$ cat config.mk
export PLATFORM = asap7
export DESIGN_NAME = gif_frame_loader
export DESIGN_NICKNAME = d
export VERILOG_FILES = /design/src/rtl/gif_loader_pkg.sv /design/src/rtl/ms_delay_timer.sv /design/src/rtl/gif_frame_loader.sv
export SDC_FILE = /design/constraint.sdc
export NUM_CORES = 1
export LEC_CHECK = 0
export BUFFER_PORTS_ARGS = -buffer_cell BUFx2_ASAP7_75t_R
export CAP_MARGIN = 20
export CORE_MARGIN = 1
export CORE_UTILIZATION = 55
export CORNER = BC
export DETAILED_ROUTE_END_ITERATION = 16
export PLACE_DENSITY_LB_ADDON = 0.05
export SLEW_MARGIN = 20
export SYNTH_ARGS = -nofsm -noshare
export SYNTH_HDL_FRONTEND = slang
export SYNTH_SLANG_ARGS = --single-unit
$ cat constraint.sdc
# times in ps, capacitances in fF
create_clock -name i_clk -period 240 [get_ports i_clk]
set_input_delay 36 -clock i_clk [delete_from_list [all_inputs] [get_ports i_clk]]
set_output_delay 36 -clock i_clk [all_outputs]
set_load 5 [all_outputs]
$ cat src/rtl/gif_loader_pkg.sv
// Shared constants for the GIF frame loader: loader state encoding and
// pixel RAM geometry.
package gif_loader_pkg;

   localparam int ADDR_W = 12;
   localparam int DATA_W = 16;

   localparam logic [2:0] S_HDR_LO = 3'd0;
   localparam logic [2:0] S_HDR_HI = 3'd1;
   localparam logic [2:0] S_PIX_HI = 3'd2;
   localparam logic [2:0] S_PIX_LO = 3'd3;
   localparam logic [2:0] S_WAIT   = 3'd4;

endpackage

$ cat src/rtl/ms_delay_timer.sv
// Millisecond elapsed-time counter: a down-counting prescaler that bumps a
// saturating 16-bit ms count on each terminal count. start clears both.
module ms_delay_timer #(
   parameter int CLKS_PER_MS = 12000
) (
   input  logic        clk,
   input  logic        reset,
   input  logic        start,
   output logic [15:0] ms_elapsed
);

   localparam int PW = (CLKS_PER_MS > 1) ? $clog2(CLKS_PER_MS) : 1;
   localparam logic [PW-1:0] PRE_LOAD = PW'(CLKS_PER_MS - 1);

   logic [PW-1:0] pre_cnt;

   always_ff @(posedge clk) begin
      if (reset || start) begin
         pre_cnt    <= PRE_LOAD;
         ms_elapsed <= '0;
      end else if (pre_cnt == '0) begin
         pre_cnt <= PRE_LOAD;
         if (ms_elapsed != 16'hFFFF)
            ms_elapsed <= ms_elapsed + 16'd1;
      end else begin
         pre_cnt <= pre_cnt - 1'b1;
      end
   end

endmodule

$ cat src/rtl/gif_frame_loader.sv
// Packs a delay-tagged byte stream into 16-bit pixel words for the panel RAM,
// then holds the stream until the frame's display delay has run out.
//
// state    | meaning
// S_HDR_LO | expect delay low byte
// S_HDR_HI | expect delay high byte; its acceptance restarts the ms timer
// S_PIX_HI | expect pixel high byte
// S_PIX_LO | expect pixel low byte; RAM write issued on the next cycle
// S_WAIT   | frame complete, stream held until ms_elapsed >= delay
module gif_frame_loader
   import gif_loader_pkg::*;
#(
   parameter int CLKS_PER_MS = 12000,
   parameter int FRAME_WORDS = 4096
) (
   input  logic              i_clk,
   input  logic              i_reset,
   input  logic [7:0]        i_byte,
   input  logic              i_byte_valid,
   output logic              o_byte_ready,
   output logic [ADDR_W-1:0] o_ram_addr,
   output logic [DATA_W-1:0] o_ram_data,
   output logic              o_ram_write_stb,
   output logic              o_frame_done
);

   localparam logic [ADDR_W-1:0] LAST_WORD = ADDR_W'(FRAME_WORDS - 1);

   logic [2:0]        state;
   logic [2:0]        state_nxt;
   logic [15:0]       delay;
   logic [7:0]        hi_byte;
   logic [ADDR_W-1:0] word_cnt;
   logic [15:0]       ms_elapsed;
   logic              accept;
   logic              timer_start;
   logic              delay_met;

   assign accept      = o_byte_ready && i_byte_valid;
   assign timer_start = accept && (state == S_HDR_HI);
   assign delay_met   = (ms_elapsed >= delay);

   ms_delay_timer #(
      .CLKS_PER_MS(CLKS_PER_MS)
   ) u_timer (
      .clk       (i_clk),
      .reset     (i_reset),
      .start     (timer_start),
      .ms_elapsed(ms_elapsed)
   );

   always_comb begin
      state_nxt = state;
      case (state)
         S_HDR_LO: if (accept) state_nxt = S_HDR_HI;
         S_HDR_HI: if (accept) state_nxt = S_PIX_HI;
         S_PIX_HI: if (accept) state_nxt = S_PIX_LO;
         S_PIX_LO: if (accept) state_nxt = (word_cnt == LAST_WORD) ? S_WAIT : S_PIX_HI;
         S_WAIT:   if (delay_met) state_nxt = S_HDR_LO;
         default:  state_nxt = S_HDR_LO;
      endcase
   end

   // Ready is registered from the next state so it is low out of reset and
   // drops exactly for the S_WAIT cycles.
   always_ff @(posedge i_clk) begin
      if (i_reset) begin
         state           <= S_HDR_LO;
         o_byte_ready    <= 1'b0;
         o_ram_addr      <= '0;
         o_ram_data      <= '0;
         o_ram_write_stb <= 1'b0;
         o_frame_done    <= 1'b0;
         word_cnt        <= '0;
         delay           <= '0;
         hi_byte         <= '0;
      end else begin
         state           <= state_nxt;
         o_byte_ready    <= (state_nxt != S_WAIT);
         o_ram_write_stb <= 1'b0;
         o_frame_done    <= 1'b0;
         case (state)
            S_HDR_LO: if (accept) delay[7:0]  <= i_byte;
            S_HDR_HI: if (accept) delay[15:8] <= i_byte;
            S_PIX_HI: if (accept) hi_byte     <= i_byte;
            S_PIX_LO: begin
               if (accept) begin
                  o_ram_addr      <= word_cnt;
                  o_ram_data      <= {hi_byte, i_byte};
                  o_ram_write_stb <= 1'b1;
                  if (word_cnt != LAST_WORD)
                     word_cnt <= word_cnt + 1'b1;
               end
            end
            S_WAIT: begin
               if (delay_met) begin
                  o_frame_done <= 1'b1;
                  word_cnt     <= '0;
               end
            end
            default: ;
         endcase
      end
   end

endmodule

==> out/results.txt <==
synthesized area: 71.0 um^2
Crit. End Element: register
Comb pwr share: 8.4%
post-CTS sizing: 0
Worst Hold End: o_ram_data[4]$_SDFFE_PP0P_
outcome: finished clean
largest net degree at the start of global routing: 57
worst reg2reg startpoint: u_timer.pre_cnt[2]$_SDFF_PP1_
worst reg2reg path depth: 6
PD cells: 15,700 mW/mm^2
clk sinks: 100
hold path depth: 2
placed cell areas: 75.8 um^2
clock transition at the registers of the reported paths: 23 ps
r2r setup slk: 16 ps
Initial DRT Pass Iterations: 4
wire per inst: 1.83 um
Yosys top cell by area: DFFHQNx1
global-route wire length before repair: 1960 um
Die X: 13.4 um
Synthesis Warnings: 1
fmax: 4.46 GHz
top cells by area, synth: DFFHQNx1 (41%), OA211x2 (11%), OR3x1 (5.7%), NAND2x1 (5.4%), XNOR2x2 (5.0%)
area of the die: 179 um^2
Die H: 13.4 um
minimum clock period: 224 ps
Post-Syn Instances: 530
post-synthesis compound-gate area fraction: 18.8%
Yosys top cell area share: 41.1%
cts bufs inserted: 9
Crit path arrival time: 266 ps
Power Internal: 0.000941 W
H-Tree Depth: 3
clock power share: 37.5%
crit start category: register
final net count: 585
Final Hold Fails: 0
clk_skew: 4.01 ps
clk root buf: BUFx4
sw power: 0.000288 W
sequential element share of the synthesized area: 41.1%
Clk Latency, worst-skew pair: 50 ps
Final HPWL DP: 861 um
Final Cycle Share: 93.4%
leakage: 52.3 nW
Worst-Margin Slew: 100 ps
grt ovf: 0
Syn Area/Cell: 0.134 um^2
adder-cell share of the synthesized area: 0%
cts hold-fix bufs: 0
Placeable Area: 125 um^2
Vias: 4,621
Final GP Congestion: 0.529
simple-gate share of the synthesized area: 26.1%
all-layer global routing usage: 8.38%
setup repair bufs after CTS: 0
main flop type after synthesis: DFFHQNx1
CTS tree: done
ys async rst share: 0%
# port buffers: 41
max-slew violations: 0
Vias/cell: 6.99
clk buf depth: 2
syn_nets: 541
Critical R2R Capture: u_timer.ms_elapsed[2]$_SDFFE_PP0P_
Sw Ratio: 23.4%
DRT iter0 DRCs: 111
worst path required time: 282 ps
vias in the first global route: 4,201
Max rail drop VDD: 0.00990 V
RSZ-0062 raised after global routing: false
part of the power in registers: 54.1%
Hold WC Path Type: input pin to register
Hold Path Origin: i_byte[4]
WL final: 1210 um
Cell variety after synth: 38
share of layout cells above drive strength 1: 39.6%
DRC violations left: 0
max cap viols: 0
Rows: 41
TNS Setup: 0 ps
CP Class: register to register
Layout area overhead: 10.1%
Final setup viols: 0
filler cell count in the final layout: 673
DRT antenna net count: 0
Finished Cell Area: 78.2 um^2
num ports: 42
Synth Register Bits: 100
xor and xnor area share after synthesis: 6.12%
Total Power: 0.00123 W
relative slew slack: 68.7%
Critical Path Fanout Max: 4
antenna fix cells: 0
largest family of logic cells by synthesized area: simple AND/OR/NAND/NOR gates
Starting Density: 56.8%
[critical path, cell delays in order (launching register included)]
cell,delay [ps]
DFFHQNx1,50
AND5x2,35
AND5x2,33
AND5x2,35
AND5x2,32
XNOR2x1,17
AND2x4,14
[through the flow]
step | setup slack [ps] | hold slack, ps | utilization [%] | instances
2_1_floorplan | 16.1 | 43.5 | - | 530
3_3_place_gp | 15.6 | 45.8 | 60.7 | 645
3_5_place_dp | 14.5 | 46.7 | 60.7 | 645
4_1_cts | 16.5 | 7.26 | 62.6 | 661
5_1_grt | 13.9 | 5.74 | 62.6 | 661
6_report | 15.9 | 8.25 | 62.6 | 661
[worst max-delay path by stage]
stage	start	to	slack, ps	depth (start not counted)
floorplan	u_timer.pre_cnt[0]$_SDFF_PP1_	u_timer.ms_elapsed[2]$_SDFFE_PP0P_	16	6
global placement	u_timer.pre_cnt[2]$_SDFF_PP1_	u_timer.ms_elapsed[2]$_SDFFE_PP0P_	16	6
detailed placement	u_timer.pre_cnt[2]$_SDFF_PP1_	u_timer.ms_elapsed[2]$_SDFFE_PP0P_	15	6
CTS	u_timer.pre_cnt[2]$_SDFF_PP1_	u_timer.ms_elapsed[2]$_SDFFE_PP0P_	17	6
global route	u_timer.pre_cnt[2]$_SDFF_PP1_	u_timer.ms_elapsed[2]$_SDFFE_PP0P_	14	6
finish	u_timer.pre_cnt[2]$_SDFF_PP1_	u_timer.ms_elapsed[2]$_SDFFE_PP0P_	16	6
[cells in the mapped netlist (6+ instances only)]
| master | instances |
|---|---|
| OA21x2 | 6 |
| AND3x1 | 12 |
| OR2x2 | 23 |
| OA211x2 | 64 |
| OAI21x1 | 12 |
| NOR2x1 | 9 |
| NAND2x1 | 44 |
| XNOR2x2 | 22 |
| DFFHQNx1 | 100 |
| AND4x1 | 8 |
| INVx1 | 71 |
| AND2x2 | 20 |
| OR3x1 | 46 |
| AO21x1 | 9 |
| OR4x1 | 12 |
| BUFx2 | 22 |
[cell families (layout without fill, tap and decap cells)]
logic type	count (synthesis)	after routing
XOR/XNOR	27	27
AO/OA/AOI/OAI	112	112
AND/OR/NAND/NOR	191	191
flip-flops	100	100
buffers and inverters	100	149
[placed cells by master, fill, tap and decap left out, drive strengths merged, types with 5 or more instances in the layout]
cell,n
OA211,64
INV,74
AND3,12
OR5,5
OAI21,12
OA21,6
AND5,7
BUF,75
AND2,22
NAND2,44
AOI21,5
NOR2,9
OR4,12
OR3,47
XNOR2,23
OR2,23
AND4,8
AO21,9
DFFHQN,100
[area by class of cell]
class | count | area, um^2 | area share, %
multi-input combinational | 330 | 36.2 | 46.3
clock buffer | 13 | 2.10 | 2.69
tap | 82 | 2.39 | 3.06
clock inverter | 3 | 0.248 | 0.317
sequential | 100 | 29.2 | 37.3
timing repair buffer | 62 | 4.94 | 6.32
inverter | 71 | 3.11 | 3.97
[per-layer routing]
metal,wire length [um],GRT usage [%]
M5,39,3.13
M2,533,20.4
M7,0,0
M4,61,1.86
M3,574,15.8
M6,0,0
[state kept, by name (all words and copies together), names as in the netlist]
| signal | cells |
|---|---|
| o_byte_ready | 1 |
| o_ram_write_stb | 1 |
| o_ram_data | 16 |
| u_timer.ms_elapsed | 16 |
| u_timer.pre_cnt | 14 |
| delay | 16 |
| word_cnt | 12 |
| o_frame_done | 1 |
| state | 3 |
| hi_byte | 8 |
| o_ram_addr | 12 |
[power by group through the flow]
stage           logic, W  registers (W)  clock network, W
2_1_floorplan  0.0000846       0.000691                 0
3_3_place_gp    0.000102       0.000691                 0
3_5_place_dp    0.000103       0.000691                 0
4_1_cts         0.000104       0.000665          0.000465
5_1_grt         0.000108       0.000667          0.000483
6_report        0.000104       0.000665          0.000460
(Power assumes the default switching activity.)
